--- config.mk ---
export PLATFORM = ihp-sg13g2
export DESIGN_NAME = ws2812_stream_driver
export DESIGN_NICKNAME = d
export VERILOG_FILES = /design/src/rtl/ws2812_stream_driver.sv
export SDC_FILE = /design/constraint.sdc
export NUM_CORES = 1
export LEC_CHECK = 0
export BUFFER_PORTS_ARGS = -buffer_cell sg13g2_buf_2
export CAP_MARGIN = 10
export CELL_PAD_IN_SITES_DETAIL_PLACEMENT = 0
export CELL_PAD_IN_SITES_GLOBAL_PLACEMENT = 1
export CORE_UTILIZATION = 45
export CTS_CLUSTER_DIAMETER = 50
export CTS_CLUSTER_SIZE = 4
export DETAILED_ROUTE_END_ITERATION = 8
export GPL_TIMING_DRIVEN = 0
export PLACE_DENSITY = 0.69
export REMOVE_ABC_BUFFERS = 1
export SYNTH_ARGS = -nofsm -noshare
export SYNTH_HDL_FRONTEND = slang
export SYNTH_SLANG_ARGS = --single-unit
export TNS_END_PERCENT = 20
--- constraint.sdc ---
create_clock -name clk20 -period 1.8 [get_ports clk20]
set_input_delay 0.45 -clock clk20 [delete_from_list [all_inputs] [get_ports clk20]]
set_output_delay 0.45 -clock clk20 [all_outputs]
set_load 0.03 [all_outputs]
--- src/rtl/ws2812_stream_driver.sv ---
// WS2812 serial encoder fed by a pixel FIFO, with per-frame latch/reset gap.
// Define WS2812_BRIGHTNESS_EN to add the global brightness port and scaler.
module ws2812_stream_driver #(
    parameter int CLK_HZ         = 20000000,
    parameter int BITS_PER_PIXEL = 24,
    parameter int DEPTH          = 4,
    parameter int T0H_NS         = 400,
    parameter int T1H_NS         = 800,
    parameter int PERIOD_NS      = 1250,
    parameter int RESET_US       = 300
) (
    input  logic                      clk20,
    input  logic                      reset,
    input  logic [BITS_PER_PIXEL-1:0] data_in,
    input  logic                      latch_in,
    input  logic                      valid,
    output logic                      ready,
    output logic                      led,
    output logic                      busy,
    output logic                      underrun
`ifdef WS2812_BRIGHTNESS_EN
    ,
    input  logic [7:0]                brightness
`endif
);

    localparam int CYC_P   = int'((64'(CLK_HZ) * 64'(PERIOD_NS)) / 64'd1000000000);
    localparam int CYC_0H  = int'((64'(CLK_HZ) * 64'(T0H_NS)) / 64'd1000000000);
    localparam int CYC_1H  = int'((64'(CLK_HZ) * 64'(T1H_NS)) / 64'd1000000000);
    localparam int CYC_RST = int'((64'(CLK_HZ) * 64'(RESET_US)) / 64'd1000000);

    localparam int CNT_MAX = (CYC_RST > CYC_P) ? CYC_RST : CYC_P;
    localparam int CNT_W   = $clog2(CNT_MAX + 1);
    localparam int BIT_W   = $clog2(BITS_PER_PIXEL);
    localparam int AW      = $clog2(DEPTH);
    localparam int ENT_W   = BITS_PER_PIXEL + 1;

    typedef enum logic [1:0] {
        S_IDLE,
        S_LOAD,
        S_BIT,
        S_LATCH
    } state_t;

    logic [ENT_W-1:0]          r_mem [DEPTH];
    logic [AW-1:0]             r_wr_ptr;
    logic [AW-1:0]             r_rd_ptr;
    logic [AW:0]               r_count;
    logic                      r_rdy_en;

    state_t                    r_state;
    logic [BITS_PER_PIXEL-1:0] r_shift;
    logic                      r_latch;
    logic [BIT_W-1:0]          r_bit_idx;
    logic [CNT_W-1:0]          r_cnt;
    logic                      r_led;
    logic                      r_underrun;

    logic                      w_full;
    logic                      w_empty;
    logic                      w_push;
    logic                      w_pop;
    logic [ENT_W-1:0]          w_head;
    logic [BITS_PER_PIXEL-1:0] w_head_px;
    logic                      w_head_latch;
    logic [BITS_PER_PIXEL-1:0] w_load_px;
    logic                      w_cell_end;
    logic                      w_last_bit;
    logic [CNT_W-1:0]          w_high_end;

    assign w_full   = (r_count == (AW+1)'(DEPTH));
    assign w_empty  = (r_count == '0);
    assign ready    = r_rdy_en & ~w_full;
    assign w_push   = valid & ready;
    assign busy     = (r_state != S_IDLE) | ~w_empty;
    assign led      = r_led;
    assign underrun = r_underrun;

    assign w_head       = r_mem[r_rd_ptr];
    assign w_head_px    = w_head[BITS_PER_PIXEL-1:0];
    assign w_head_latch = w_head[BITS_PER_PIXEL];

`ifdef WS2812_BRIGHTNESS_EN
    logic [8:0] w_scale;
    assign w_scale = {1'b0, brightness} + 9'd1;

    for (genvar g = 0; g < BITS_PER_PIXEL / 8; g++) begin : g_ch
        assign w_load_px[g*8 +: 8] =
            8'((16'(w_head_px[g*8 +: 8]) * 16'(w_scale)) >> 8);
    end
`else
    assign w_load_px = w_head_px;
`endif

    assign w_cell_end = (r_cnt == CNT_W'(CYC_P - 1));
    assign w_last_bit = (r_bit_idx == '0);
    assign w_high_end = r_shift[BITS_PER_PIXEL-1] ? CNT_W'(CYC_1H - 1)
                                                  : CNT_W'(CYC_0H - 1);

    // A pop happens in LOAD or on a gapless hand-over at the final bit.
    assign w_pop = (r_state == S_LOAD) |
                   ((r_state == S_BIT) & w_cell_end & w_last_bit &
                    ~r_latch & ~w_empty);

    always_ff @(posedge clk20) begin
        if (w_push) begin
            r_mem[r_wr_ptr] <= {latch_in, data_in};
        end
    end

    always_ff @(posedge clk20 or posedge reset) begin
        if (reset) begin
            r_wr_ptr <= '0;
            r_rd_ptr <= '0;
            r_count  <= '0;
            r_rdy_en <= 1'b0;
        end else begin
            r_rdy_en <= 1'b1;
            if (w_push) begin
                r_wr_ptr <= r_wr_ptr + AW'(1);
            end
            if (w_pop) begin
                r_rd_ptr <= r_rd_ptr + AW'(1);
            end
            case ({w_push, w_pop})
                2'b10:   r_count <= r_count + (AW+1)'(1);
                2'b01:   r_count <= r_count - (AW+1)'(1);
                default: r_count <= r_count;
            endcase
        end
    end

    always_ff @(posedge clk20 or posedge reset) begin
        if (reset) begin
            r_state    <= S_IDLE;
            r_shift    <= '0;
            r_latch    <= 1'b0;
            r_bit_idx  <= '0;
            r_cnt      <= '0;
            r_led      <= 1'b0;
            r_underrun <= 1'b0;
        end else begin
            r_underrun <= 1'b0;
            case (r_state)
                S_IDLE: begin
                    r_led <= 1'b0;
                    r_cnt <= '0;
                    if (!w_empty) begin
                        r_state <= S_LOAD;
                    end
                end
                S_LOAD: begin
                    r_shift   <= w_load_px;
                    r_latch   <= w_head_latch;
                    r_bit_idx <= BIT_W'(BITS_PER_PIXEL - 1);
                    r_cnt     <= '0;
                    r_led     <= 1'b1;
                    r_state   <= S_BIT;
                end
                S_BIT: begin
                    if (w_cell_end) begin
                        r_cnt <= '0;
                        if (!w_last_bit) begin
                            r_bit_idx <= r_bit_idx - BIT_W'(1);
                            r_shift   <= {r_shift[BITS_PER_PIXEL-2:0], 1'b0};
                            r_led     <= 1'b1;
                        end else if (r_latch) begin
                            r_led   <= 1'b0;
                            r_state <= S_LATCH;
                        end else if (!w_empty) begin
                            r_shift   <= w_load_px;
                            r_latch   <= w_head_latch;
                            r_bit_idx <= BIT_W'(BITS_PER_PIXEL - 1);
                            r_led     <= 1'b1;
                        end else begin
                            r_led      <= 1'b0;
                            r_underrun <= 1'b1;
                            r_state    <= S_IDLE;
                        end
                    end else begin
                        r_cnt <= r_cnt + CNT_W'(1);
                        if (r_cnt == w_high_end) begin
                            r_led <= 1'b0;
                        end
                    end
                end
                S_LATCH: begin
                    r_led <= 1'b0;
                    if (r_cnt == CNT_W'(CYC_RST - 1)) begin
                        r_cnt   <= '0;
                        r_state <= S_IDLE;
                    end else begin
                        r_cnt <= r_cnt + CNT_W'(1);
                    end
                end
                default: begin
                    r_led   <= 1'b0;
                    r_cnt   <= '0;
                    r_state <= S_IDLE;
                end
            endcase
        end
    end

endmodule

## Word level (Yosys, flattened, before mapping)

Memory sizes are Yosys's and may differ from the RTL's.
Cells that the tools add are included.

| word-level totals | value |
|---|---|
| register bits | 55 |
| bits in writable memories | 100 |
| bits of input ports | 28 |
| output and inout port bits | 4 |
| word-level logic and storage cells | 97 |
| memories | 1 |

Memory list:

| memory | depth | bits a word | read ports | clocked after memory_dff | wr ports | RTL line | text |
|---|---|---|---|---|---|---|---|
| r_mem | 4 | 25 | 1 | 0 | 1 | 45 | `logic [ENT_W-1:0] r_mem [DEPTH];` |

| cells by class | value |
|---|---|
| add/sub/neg operators | 6 |
| equality and inequality tests | 17 |
| multiplexer cells | 40 |
| bitwise operators | 11 |
| reductions and logical operators | 11 |

Operators by type and width:

| cell | count |
|---|---|
| $mux 24 | 4 |
| $pmux 24 s2 | 1 |
| $pmux 13 s3 | 1 |
| $mux 13 | 2 |
| $mux 5 | 4 |
| $mux 1 | 16 |
| $add 13x1->13 const B | 1 |
| $eq 13x13->1 const B | 1 |
| $eq 13x4->1 | 1 |
| $eq 13x5->1 const B | 1 |
| $mux 2 | 6 |
| $pmux 5 s2 | 1 |
| $ne 3x3->1 const B | 3 |
| $ne 2x2->1 const B | 4 |
| $pmux 2 s4 | 1 |
| $and 1x1->1 | 6 |
| $eq 2x2->1 const B | 3 |
| $pmux 3 s2 | 1 |
| $reduce_bool 2->1 | 3 |
| $logic_not 5->1 | 1 |
| $reduce_and 5->1 | 1 |
| $sub 5x1->5 const B | 1 |
| $add 2x1->2 const B | 2 |
| $eq 2x1->1 const B | 2 |
| other kinds (14) | 18 |

## Longest topological paths before layout

Gate-level depths: netlist of run 1.

| depth | value |
|---|---|
| depth after elaboration | 8 |
| mapped depth | 11 |
| depth with buffers taken out | 7 |

## Worst setup path before layout of run 1

OpenSTA, ideal clock, no wires.

| timing | value |
|---|---|
| path kind | register -> register |
| start | register r_count[0] |
| end | memory r_mem[1][24] in the netlist's numbering |
| data arrival time | 1,316 ps |
| required time | 1,682 ps |
| slack | 367 ps |
| cell stages (with the launch flop) | 10 |
| clock period less this slack | 1,433 ps |
| path through | dfrbpq_1 -> buf_4 -> nor2_1 -> a21oi_1 -> and2_1 -> buf_2 -> nand3b_1 -> buf_2 -> buf_2 -> mux2_1 |

| between the ends | value |
|---|---|
| longest elaborated chain between the ends | 6 |

RTL lines:

| element | RTL line | text |
|---|---|---|
| start, declared | 48 | `logic [AW:0] r_count;` |
| start signal, assigned | 126 | `2'b10: r_count <= r_count + (AW+1)'(1);` |
| start signal, assigned | 127 | `2'b01: r_count <= r_count - (AW+1)'(1);` |
| start signal, assigned | 128 | `default: r_count <= r_count;` |
| $eq 3x3->1 | 71 | `assign w_full = (r_count == (AW+1)'(DEPTH));` |
| $not 1->1 | 73 | `assign ready = r_rdy_en & ~w_full;` |
| $and 1x1->1 | 73 |  |
| net ready | 17 | `output logic ready,` |
| $and 1x1->1 | 74 | `assign w_push = valid & ready;` |
| $mux 1 | 106 | `if (w_push) begin` |
| $mux 1 (not written as such) | 107 | `r_mem[r_wr_ptr] <= {latch_in, data_in};` |
| end, declared | 45 |  |

The timed path passes the listed nets, and every way through them passes these cells.

## Worst setup path after layout of run 1

| timing | value |
|---|---|
| start | register r_count[0] |
| end | register r_shift[7] |

| between the ends | value |
|---|---|
| longest elaborated chain between the ends | 3 |

RTL lines:

| element | RTL line | text |
|---|---|---|
| $logic_not 3->1 | 72 | `assign w_empty = (r_count == '0);` |
| $ne 3x3->1 (no source line) | n/a |  |
| $reduce_and 4->1 (no source line) | n/a |  |
| end signal, assigned | 153 | `r_shift <= w_load_px;` |
| end signal, assigned | 165 | `r_shift <= {r_shift[BITS_PER_PIXEL-2:0], 1'b0};` |
| end signal, assigned | 171 | `r_shift <= w_load_px;` |
| end, declared | 52 | `logic [BITS_PER_PIXEL-1:0] r_shift;` |

No other way between the ends.
A chain may end at the register's enable or synchronous reset.

==> summary.log, run 1 <==
INFO  layout         finalNonFillerCells=769
INFO  status         status=finished with violations
INFO  detailed_routing total_routed_wire_length_on_the_metal2_layer=11,700um
INFO  setup_path     crit_chain=nor3_2 > nor2_1 > nor2_2 > nand2b_2 > buf_2 > and2_1 > buf_1 > buf_2 > buf_2 > nand2_1 > o21ai_1
INFO  detailed_routing ant_nets=0
INFO  placement      placed_cells_incl_taps=708
INFO  logic_synthesis synth_top_area_share=0.580
INFO  setup_path     critPathTopFamily=simple AND/OR/NAND/NOR gates
INFO  placement      globalplace.congestion=0.468
INFO  logic_synthesis post_synth_inst_count=555
INFO  floorplanning  dieHeight=206um
INFO  layout         syn_to_final_growth=19.7%
INFO  setup_path     max_stage_delay=230ps
INFO  cts            clk-insertion-delay-late=380ps
INFO  cts            ctsHoldBuffers=0
INFO  sta            tightestPinTransition=467ps
INFO  floorplanning  well_tap_count=0
INFO  setup_path     critPathLaunchType=flop
INFO  global_routing maximum_number_of_pins_on_one_net_before_global_route_repair=17
INFO  detailed_routing total_routed_length=21,700um
INFO  layout         num_antenna_cells=0
INFO  setup_path     worst-setup-path-type=flop to flop
INFO  setup_path     worst-path-stages=11
INFO  logic_synthesis synth.area.top_cells=dfrbpq_1, mux2_1, mux4_1
INFO  sta            final_hold_viol_count=0
INFO  global_routing grt_util_all_layers=0.0715
INFO  floorplanning  placeableCoreArea=28,300um^2
INFO  detailed_routing remaining_drc_errors=0
INFO  setup_path     cp_data_required_time=2050ps
INFO  setup_path     worst_path_most_repeated_cell=buf_2
INFO  logic_synthesis post_synth.cell_area_avg=23.6um^2
INFO  global_routing antenna_found_initial=0
INFO  sta            grt_setup_unrepaired=false
INFO  floorplanning  top_level_ports=32
INFO  detailed_routing wl_metal3=9590um
INFO  sta            fmax=606MHz
INFO  logic_synthesis synth-seq-cells=155
INFO  setup_path     reg2reg_depth=11
INFO  detailed_routing initialDrtViolationCount=198
INFO  cts            clk_transition_reported_paths=30ps
INFO  logic_synthesis yosys_most_used_dff=dfrbpq_1
INFO  logic_synthesis syn_area=13,100um^2
INFO  sta            skew=18.7ps
INFO  logic_synthesis synth_common_cells=dfrbpq_1, mux2_1, nand2_1, o21ai_1, and2_1
INFO  logic_synthesis post-synth-top-area-cell=dfrbpq_1
INFO  power_and_ir_drop power_per_cell_area=893nW/um^2
INFO  sta            min_period_over_period=0.916
INFO  cts            cts-buffers-inserted=49
INFO  cts            htreeDepth=5
INFO  setup_path     crit_arrival=1900ps
INFO  placement      place.port_buffers=31
INFO  layout         postLayoutCellArea=15,700um^2
INFO  floorplanning  initial_core_utilization=0.464
INFO  floorplanning  design.die.area=42,300um^2
INFO  setup_path     crit_path_max_fanout=8
INFO  cts            tritoncts=done
INFO  setup_path     setup.worst_path.end_class=flop
INFO  cts            ctsRootBufferMaster=buf_8
INFO  status         failing_checks=max-fanout violations
INFO  detailed_routing via_per_inst=6.03
INFO  setup_path     timing.critical_path.slowest_stage_cell=dfrbpq_1
INFO  cts            cts-root-to-sink-buffers=3
INFO  detailed_routing route.vias.total=4,639
INFO  logic_synthesis yosys.cell_types.count=35
INFO  placement      detailed_place_hpwl=15,400um
INFO  min_path       worst_hold_depth=2
INFO  global_routing wire_length_of_the_first_global_routing_pass=34,500um
INFO  layout         layout-drive-gt1-share=0.126
INFO  sta            final_setup_violation_count=0
INFO  run            drv_cap=0
INFO  global_routing first_global_vias=5,132
INFO  logic_synthesis synth.most_common_cell=dfrbpq_1
INFO  global_routing grt_remaining_overflow=0
INFO  power_and_ir_drop standby_leakage_power=897nW
INFO  logic_synthesis synth.yosys.warnings=1
INFO  power_and_ir_drop vdd.ir_drop.worst=8250uV
INFO  detailed_routing metal4RoutedLength=475um
INFO  placement      place_area=14,100um^2
INFO  sta            slew_violations=0
INFO  logic_synthesis synth_sequential_area_ratio=0.580
INFO  setup_path     cp.buffers_inverters=4
INFO  layout         finalNetCount=794
INFO  cts            cts.sink_count=155
INFO  sta            final_critical_path_time_including_i_o_delays_and_setup=1650ps
INFO  sta            drv_fanout=1
INFO  detailed_routing first_pass_iters=6
INFO  sta            fin_worst_hold_slack=281ps
INFO  floorplanning  rows=44
INFO  layout         fillerInstances=1,462
INFO  floorplanning  dieWidth=206um
INFO  min_path       worst_hold_path_type=input port to flop
INFO  sta            slew_headroom=0.814
INFO  detailed_routing wire_per_inst=28.3um
## layout make-up
type / instances / area, um^2 / area share
clock inverter: 5 / 27.2 / 0.00174
tie: 101 / 733 / 0.0468
multi-input combinational: 351 / 4960 / 0.317
timing repair buffer: 99 / 804 / 0.0513
sequential: 155 / 7600 / 0.484
clock buffer: 49 / 1500 / 0.0959
inverter: 9 / 49.0 / 0.00313
## final timing paths
kind | from | endpoint | slack (ps)
worst max-delay path | r_count[0]$_DFFE_PP0P_ | r_shift[7]$_DFFE_PP0P_ | 150
worst min-delay path | data_in[10] | r_mem[3][10]$_DFFE_PP_ | 280
worst max register to register | r_count[0]$_DFFE_PP0P_ | r_shift[7]$_DFFE_PP0P_ | 150
worst min register to register | r_shift[2]$_DFFE_PP0P_ | r_shift[2]$_DFFE_PP0P_ | 280
max in group asynchronous | reset | r_count[1]$_DFFE_PP0P_ | 760
min in group asynchronous | reset | led$_DFFE_PP0P_ | 480
## worst reg2reg max path: cells and delay by family, from the launching register on
family | cells | stage delay (ps)
flops | 1 | 230
buf+inv | 4 | 530
compound gates | 1 | 40
simple gates | 6 | 730
## layer usage
layer | up-vias | GRT usage | part of all wire
Metal5 | - | 0 | 0
Metal4 | 0 | 0.00252 | 0.022
Metal3 | 58 | 0.113 | 0.44
Metal2 | 2146 | 0.178 | 0.54
Metal1 | 2435 | - | -
## logic make-up (layout without fill, tap and decap cells)
| family | count (synthesis) | after routing | synth area share |
|---|---|---|---|
| flip-flops | 155 | 155 | 0.580 |
| AND/OR/NAND/NOR | 135 | 135 | 0.0915 |
| multiplexers | 128 | 128 | 0.215 |
| AO/OA/AOI/OAI | 66 | 66 | 0.0471 |
| buffers and inverters | 48 | 162 | 0.0415 |
| XOR/XNOR | 22 | 22 | 0.0244 |
| other | 1 | 101 | 0.000554 |
## cell usage in the layout (no fill, tap or decap), types with 4 or more instances in the layout
master and n:
dfrbpq_1 154, mux2_1 103, tiehi 101, buf_1 60
nand2_1 39, buf_2 38, o21ai_1 34, buf_8 34
and2_1 32, a21oi_1 26, mux4_1 25, nor2_1 17
buf_16 16, inv_1 14, xnor2_1 13, nand3_1 12
xor2_1 9, nor3_1 8, nand2b_1 5, nand4_1 4
a21o_1 4
## where the power goes
group / internal (mW) / switching [mW]
combinational: 1.71 / 1.18
sequential: 6.74 / 0.560
clock: 2.64 / 1.16
total: 11.1 / 2.90
## what timing repair did
item | 4_1_cts | 5_1_grt
endpoints found under the setup margin | 21 | 29
gates resized for setup | 6 | 5
setup buffers | 4 | 3
gates cloned | 0 | 0
pin swaps | 2 | 3
## metrics by stage
step                setup TNS, ps  setup slack, ps  utilization  power, mW
floorplan                  -31090             -584            -       9.49
global placement          -131410            -1600        0.482       10.2
detailed placement          -2020             -146        0.497       10.2
CTS                             0             21.9        0.553       14.1
global route                    0             11.7        0.555       14.6
finish                          0              150        0.555       14.0
## sequential cells by signal, summed over array words and instances, names as in the netlist
register	flops
r_wr_ptr	2
r_rd_ptr	2
r_latch	1
r_rdy_en	1
r_shift	24
r_count	3
r_bit_idx	5
led	1
underrun	1
r_state	2
r_mem	100
r_cnt	13
No activity file was read; power rests on OpenSTA's default activity.
==> run 2, diff against run 1 <==
--- a/config.mk
+++ b/config.mk
@@ -13,7 +13,6 @@
 export CTS_CLUSTER_DIAMETER = 50
 export CTS_CLUSTER_SIZE = 4
 export DETAILED_ROUTE_END_ITERATION = 8
-export GPL_TIMING_DRIVEN = 0
 export PLACE_DENSITY = 0.69
 export REMOVE_ABC_BUFFERS = 1
 export SYNTH_ARGS = -nofsm -noshare
==> summary.log, run 2 (synthesis gave the netlist of run 1 again) <==
INFO  floorplanning  dieWidth=206um [unchanged]
INFO  cts            clk-insertion-delay-late=370ps [was 380 ps]
INFO  status         status=finished with violations [unchanged]
INFO  layout         utilization=0.552 [was 0.555]
INFO  layout         largest_registers=r_mem x100, r_shift x24, r_cnt x13 [unchanged]
INFO  sta            fin_worst_hold_slack=280ps [was 281 ps]
INFO  layout         layout.cells.most_common=dfrbpq_1 [unchanged]
INFO  layout         largest_register_ff_count=100 [unchanged]
INFO  placement      globalplace.congestion=0.469 [was 0.468]
INFO  sta            final_critical_path_time_including_i_o_delays_and_setup=1580ps [was 1650 ps]
INFO  sta            min_period_over_period=0.880 [was 0.916]
INFO  sta            grt_setup_unrepaired=false [unchanged]
INFO  setup_path     critPathLaunchType=flop [unchanged]
INFO  power_and_ir_drop power_per_cell_area=892nW/um^2 [was 893 nW/um^2]
INFO  detailed_routing ant_nets=0 [unchanged]
INFO  layout         largest_register=r_mem [unchanged]
INFO  cts            ctsHoldBuffers=0 [unchanged]
INFO  power_and_ir_drop standby_leakage_power=899nW [was 897 nW]
INFO  sta            drv_fanout=1 [unchanged]
INFO  placement      place_area=14,100um^2 [about the same]
INFO  sta            setup_slack=216ps [was 150 ps]
INFO  detailed_routing initialDrtViolationCount=156 [was 198]
INFO  detailed_routing wire_per_inst=26.9um [was 28.3 um]
INFO  detailed_routing first_pass_iters=4 [was 6]
INFO  sta            final_setup_violation_count=0 [unchanged]
INFO  placement      detailed_place_hpwl=14,900um [was 15,400 um]
INFO  cts            htreeDepth=5 [unchanged]
INFO  global_routing maximum_number_of_pins_on_one_net_before_global_route_repair=17 [unchanged]
INFO  cts            cts-root-to-sink-buffers=3 [unchanged]
INFO  detailed_routing via_per_inst=5.89 [was 6.03]
INFO  status         failing_checks=max-fanout violations [unchanged]
INFO  placement      placement.setup.worst_slack=255ps [was -146 ps]
INFO  cts            tritoncts=done [unchanged]
INFO  detailed_routing remaining_drc_errors=0 [unchanged]
INFO  global_routing antenna_found_initial=0 [unchanged]
INFO  cts            cts-buffers-inserted=49 [unchanged]
INFO  layout         layout-drive-gt1-share=0.129 [was 0.126]
INFO  setup_path     crit_arrival=1130ps [was 1900 ps]
INFO  cts            cts.sink_count=155 [unchanged]
INFO  sta            skew=5.83ps [was 18.7 ps]
INFO  sta            tightestPinTransition=332ps [was 467 ps]
INFO  layout         postLayoutCellArea=15,600um^2 [was 15,700 um^2]
INFO  floorplanning  well_tap_count=0 [unchanged]
INFO  power_and_ir_drop design_power_total=13.9mW [was 14.0 mW]
INFO  setup_path     setup.worst_path.end_class=primary output [was flop]
INFO  floorplanning  placeableCoreArea=28,300um^2 [unchanged]
INFO  layout         finalNonFillerCells=759 [was 769]
INFO  floorplanning  rows=44 [unchanged]
INFO  placement      placed_cells_incl_taps=705 [was 708]
INFO  min_path       worst_hold_path_type=flop to flop [was input port to flop]
INFO  cts            clk_transition_reported_paths=30ps [about the same]
INFO  global_routing grt_remaining_overflow=0 [unchanged]
INFO  detailed_routing route.vias.total=4,467 [was 4,639]
INFO  floorplanning  initial_core_utilization=0.464 [unchanged]
INFO  layout         num_antenna_cells=0 [unchanged]
INFO  floorplanning  dieHeight=206um [unchanged]
INFO  cts            cts.repair.resized=0 [was 6]
INFO  layout         syn_to_final_growth=19.0% [was 19.7%]
INFO  layout         layout_common_cells=dfrbpq_1, mux2_1, tiehi [unchanged]
INFO  floorplanning  top_level_ports=32 [unchanged]
INFO  sta            slew_headroom=0.868 [was 0.814]
INFO  layout         finalNetCount=784 [was 794]
INFO  sta            fmax=631MHz [was 606 MHz]
INFO  sta            totalNegativeSetupSlack=0ps [unchanged]
INFO  cts            ctsRootBufferMaster=buf_8 [unchanged]
INFO  global_routing grt_util_all_layers=0.0678 [was 0.0715]
INFO  global_routing first_global_vias=4,991 [was 5,132]
INFO  global_routing wire_length_of_the_first_global_routing_pass=32,900um [was 34,500 um]
INFO  detailed_routing total_routed_length=20,400um [was 21,700 um]
INFO  power_and_ir_drop vdd.ir_drop.worst=7170uV [was 8250 uV]
INFO  run            drv_cap=0 [unchanged]
INFO  setup_path     crit_path_max_fanout=6 [was 8]
INFO  sta            final_hold_viol_count=0 [unchanged]
INFO  placement      place.port_buffers=31 [unchanged]
INFO  sta            slew_violations=0 [unchanged]
INFO  floorplanning  design.die.area=42,300um^2 [unchanged]
INFO  setup_path     worst-setup-path-type=flop to primary output [was flop to flop]
INFO  cts            post-cts-setup-buffer-count=0 [was 4]
INFO  setup_path     cp_data_required_time=1350ps [was 2050 ps]
run 2: cell count changes in the layout (fill, tap and decap cells not counted):
cell | before | now
buf_8 | 34 | 33
nor3_1 | 8 | 9
buf_4 | 0 | 2
dfrbpq_2 | 1 | 0
nor3_2 | 1 | 0
buf_2 | 38 | 40
dfrbpq_1 | 154 | 155
buf_1 | 60 | 47
run 2: layout make-up:
type	instances	area, um^2
Multi-Input combinational cell	351	4960
Fill cell	1478	12700
Sequential cell	155	7590
Clock inverter	5	27.2
Inverter	9	49.0
Clock buffer	49	1500
Tie cell	101	733
Timing Repair Buffer	89	733
run 2: worst max-delay path, stage by stage (launching register included):
cell and delay [ps]:
dfrbpq_1 220, nor3_1 180, buf_1 150, nand3b_1 90
buf_2 120
run 2: per-layer routing:
layer | routed length [um] | track usage | up-vias
Metal5 | 0 | 0 | -
Metal4 | 163 | 0.000631 | 0
Metal3 | 9060 | 0.111 | 35
Metal2 | 11200 | 0.165 | 2021
Metal1 | - | - | 2411
run 2: worst paths after layout:
| kind | start | endpoint | slack (ps) | cells after the start |
|---|---|---|---|---|
| worst max-delay path | r_count[0]$_DFFE_PP0P_ | busy | 220 | 4 |
| worst min-delay path | r_shift[6]$_DFFE_PP0P_ | r_shift[6]$_DFFE_PP0P_ | 280 | 2 |
| worst max register to register | r_count[0]$_DFFE_PP0P_ | r_mem[2][8]$_DFFE_PP_ | 270 | 7 |
| worst min register to register | r_shift[6]$_DFFE_PP0P_ | r_shift[6]$_DFFE_PP0P_ | 280 | 2 |
| max in group asynchronous | reset | r_bit_idx[2]$_DFFE_PP0P_ | 880 | 4 |
| min in group asynchronous | reset | r_shift[9]$_DFFE_PP0P_ | 440 | 2 |
run 2: power by group:
part / switching, mW / internal, mW
clock: 1.15 / 2.64
sequential: 0.595 / 6.74
combinational: 1.10 / 1.69
total: 2.85 / 11.1
==> run 3, diff against run 2 <==
--- a/config.mk
+++ b/config.mk
@@ -14,7 +14,6 @@
 export CTS_CLUSTER_SIZE = 4
 export DETAILED_ROUTE_END_ITERATION = 8
 export PLACE_DENSITY = 0.69
-export REMOVE_ABC_BUFFERS = 1
 export SYNTH_ARGS = -nofsm -noshare
 export SYNTH_HDL_FRONTEND = slang
 export SYNTH_SLANG_ARGS = --single-unit
==> summary.log, run 3 (synthesis gave the netlist of run 1 again) <==
INFO  layout         largest_registers=r_mem x100, r_shift x24, r_cnt x13 [unchanged]
INFO  layout         layout-drive-gt1-share=0.140 [was 0.129]
INFO  detailed_routing total_routed_length=20,300um [was 20,400 um]
INFO  global_routing maximum_number_of_pins_on_one_net_before_global_route_repair=17 [unchanged]
INFO  cts            clk-insertion-delay-late=370ps [about the same]
INFO  global_routing grt_remaining_overflow=0 [unchanged]
INFO  layout         postLayoutCellArea=15,600um^2 [about the same]
INFO  global_routing wire_length_of_the_first_global_routing_pass=33,100um [was 32,900 um]
INFO  floorplanning  rows=44 [unchanged]
INFO  floorplanning  well_tap_count=0 [unchanged]
INFO  global_routing grt_util_all_layers=0.0682 [was 0.0678]
INFO  layout         layout.cells.most_common=dfrbpq_1 [unchanged]
INFO  cts            clk_transition_reported_paths=20ps [was 30 ps]
INFO  detailed_routing route.vias.total=4,489 [was 4,467]
INFO  sta            final_hold_viol_count=0 [unchanged]
INFO  global_routing antenna_found_initial=0 [unchanged]
INFO  layout         finalNonFillerCells=757 [was 759]
INFO  power_and_ir_drop standby_leakage_power=906nW [was 899 nW]
INFO  sta            final_critical_path_time_including_i_o_delays_and_setup=1570ps [was 1580 ps]
INFO  status         status=finished with violations [unchanged]
INFO  setup_path     timing.critical_path.slowest_stage_cell=dfrbpq_1 [unchanged]
INFO  global_routing first_global_vias=5,070 [was 4,991]
INFO  layout         layout_common_cells=dfrbpq_1, mux2_1, tiehi [unchanged]
INFO  power_and_ir_drop power_frac_comb=0.201 [was 0.200]
INFO  setup_path     cp_data_required_time=1350ps [about the same]
INFO  cts            cts.repair.resized=0 [unchanged]
INFO  detailed_routing ant_nets=0 [unchanged]
INFO  layout         num_antenna_cells=0 [unchanged]
INFO  detailed_routing wire_per_inst=26.8um [was 26.9 um]
INFO  floorplanning  top_level_ports=32 [unchanged]
INFO  sta            drv_fanout=1 [unchanged]
INFO  detailed_routing via_per_inst=5.93 [was 5.89]
INFO  cts            post-cts-setup-buffer-count=0 [unchanged]
INFO  cts            cts-buffers-inserted=49 [unchanged]
INFO  floorplanning  dieWidth=206um [unchanged]
INFO  min_path       worst_hold_path_type=flop to flop [unchanged]
INFO  floorplanning  placeableCoreArea=28,300um^2 [unchanged]
INFO  placement      detailed_place_hpwl=14,800um [was 14,900 um]
INFO  layout         largest_register_ff_count=100 [unchanged]
INFO  power_and_ir_drop p_int=11.1mW [about the same]
INFO  power_and_ir_drop power_per_cell_area=891nW/um^2 [was 892 nW/um^2]
INFO  detailed_routing first_pass_iters=4 [unchanged]
INFO  power_and_ir_drop power.clock.fraction=0.272 [was 0.273]
INFO  setup_path     worst-setup-path-type=flop to primary output [unchanged]
INFO  layout         fillerInstances=1,452 [was 1,478]
INFO  floorplanning  design.die.area=42,300um^2 [unchanged]
INFO  sta            grt_setup_unrepaired=false [unchanged]
INFO  setup_path     crit_path_max_fanout=6 [unchanged]
INFO  placement      place_area=14,100um^2 [about the same]
INFO  setup_path     crit_arrival=1120ps [was 1130 ps]
INFO  sta            tightestPinTransition=405ps [was 332 ps]
INFO  placement      place.port_buffers=31 [unchanged]
INFO  setup_path     max_stage_delay=220ps [about the same]
INFO  setup_path     setup.worst_path.end_class=primary output [unchanged]
INFO  layout         sequential_cell_area=7590um^2 [unchanged]
INFO  detailed_routing initialDrtViolationCount=124 [was 156]
INFO  setup_path     crit_chain=nor3_1 > buf_1 > nand3b_1 > buf_2 [unchanged]
INFO  cts            ctsRootBufferMaster=buf_8 [unchanged]
INFO  placement      globalplace.congestion=0.459 [was 0.469]
INFO  layout         finalNetCount=782 [was 784]
INFO  layout         largest_register=r_mem [unchanged]
INFO  sta            totalNegativeSetupSlack=0ps [unchanged]
INFO  layout         syn_to_final_growth=19.3% [was 19.0%]
INFO  sta            skew=5.99ps [was 5.83 ps]
INFO  floorplanning  initial_core_utilization=0.464 [unchanged]
INFO  run            drv_cap=0 [unchanged]
INFO  sta            min_period_over_period=0.871 [was 0.880]
INFO  layout         multi_input_gate_area_in_the_final_layout=4960um^2 [unchanged]
INFO  sta            final_setup_violation_count=0 [unchanged]
INFO  cts            cts.sink_count=155 [unchanged]
INFO  cts            htreeDepth=5 [unchanged]
INFO  sta            fmax=638MHz [was 631 MHz]
INFO  detailed_routing remaining_drc_errors=0 [unchanged]
INFO  cts            tritoncts=done [unchanged]
INFO  power_and_ir_drop vdd.ir_drop.worst=6930uV [was 7170 uV]
INFO  cts            ctsHoldBuffers=0 [unchanged]
INFO  power_and_ir_drop share_seq_of_total_power=0.527 [about the same]
INFO  power_and_ir_drop switchingPower=2.84mW [was 2.85 mW]
INFO  sta            slew_headroom=0.839 [was 0.868]
INFO  status         failing_checks=max-fanout violations [unchanged]
INFO  placement      placed_cells_incl_taps=703 [was 705]
INFO  cts            cts-root-to-sink-buffers=3 [unchanged]
INFO  sta            slew_violations=0 [unchanged]
INFO  setup_path     critPathLaunchType=flop [unchanged]
INFO  power_and_ir_drop power_switching_share=0.204 [about the same]
INFO  floorplanning  dieHeight=206um [unchanged]
## run 3: metal layers
layer	vias up	track usage	wire, um
Metal5	-	0	16
Metal4	3	0	217
Metal3	49	0.114	9240
Metal2	2031	0.163	10800
Metal1	2406	-	-
## run 3: cell type report
| type | count | area share |
|---|---|---|
| clock buffer | 49 | 0.0963 |
| clock inverter | 5 | 0.00174 |
| timing repair buffer | 87 | 0.0488 |
| tie | 101 | 0.0469 |
| inverter | 9 | 0.00314 |
| multi-input combinational | 351 | 0.317 |
| sequential | 155 | 0.486 |
## run 3: power by group through the flow
| stage | Clock [mW] | Combinational (mW) | Sequential, mW |
|---|---|---|---|
| floorplan | 0 | 2.40 | 7.13 |
| global placement | 0 | 2.78 | 7.34 |
| detailed placement | 0 | 2.81 | 7.38 |
| CTS | 3.84 | 2.84 | 7.35 |
| global route | 4.00 | 3.08 | 7.47 |
| finish | 3.79 | 2.80 | 7.33 |
## run 3: metrics by stage
stage / hold slack [ps] / power, mW / worst slack, ps / utilization
detailed placement: 277 / 10.2 / 291 / 0.499
global route: 264 / 14.6 / 118 / 0.553
CTS: 267 / 14.0 / 204 / 0.553
floorplan: 263 / 9.53 / 179 / -
finish: 282 / 13.9 / 233 / 0.553
global placement: 273 / 10.1 / 305 / 0.499
## run 3: worst paths after layout
path	cells after the start	start	slack (ps)	end
max in group asynchronous	4	reset	1000	r_bit_idx[2]$_DFFE_PP0P_
setup / recovery	4	r_count[0]$_DFFE_PP0P_	230	busy
min in group asynchronous	2	reset	520	r_shift[17]$_DFFE_PP0P_
hold reg to reg	2	r_shift[18]$_DFFE_PP0P_	280	r_shift[18]$_DFFE_PP0P_
hold / removal	2	r_shift[18]$_DFFE_PP0P_	280	r_shift[18]$_DFFE_PP0P_
setup reg to reg	7	r_cnt[0]$_DFF_PP0_	280	r_count[1]$_DFFE_PP0P_
## run 3: worst max-delay path, delay by kind of cell (launching register included)
kind / cells / cell delay, ps
flip-flops: 1 / 220
buffers and inverters: 2 / 260
AND/OR/NAND/NOR: 2 / 270
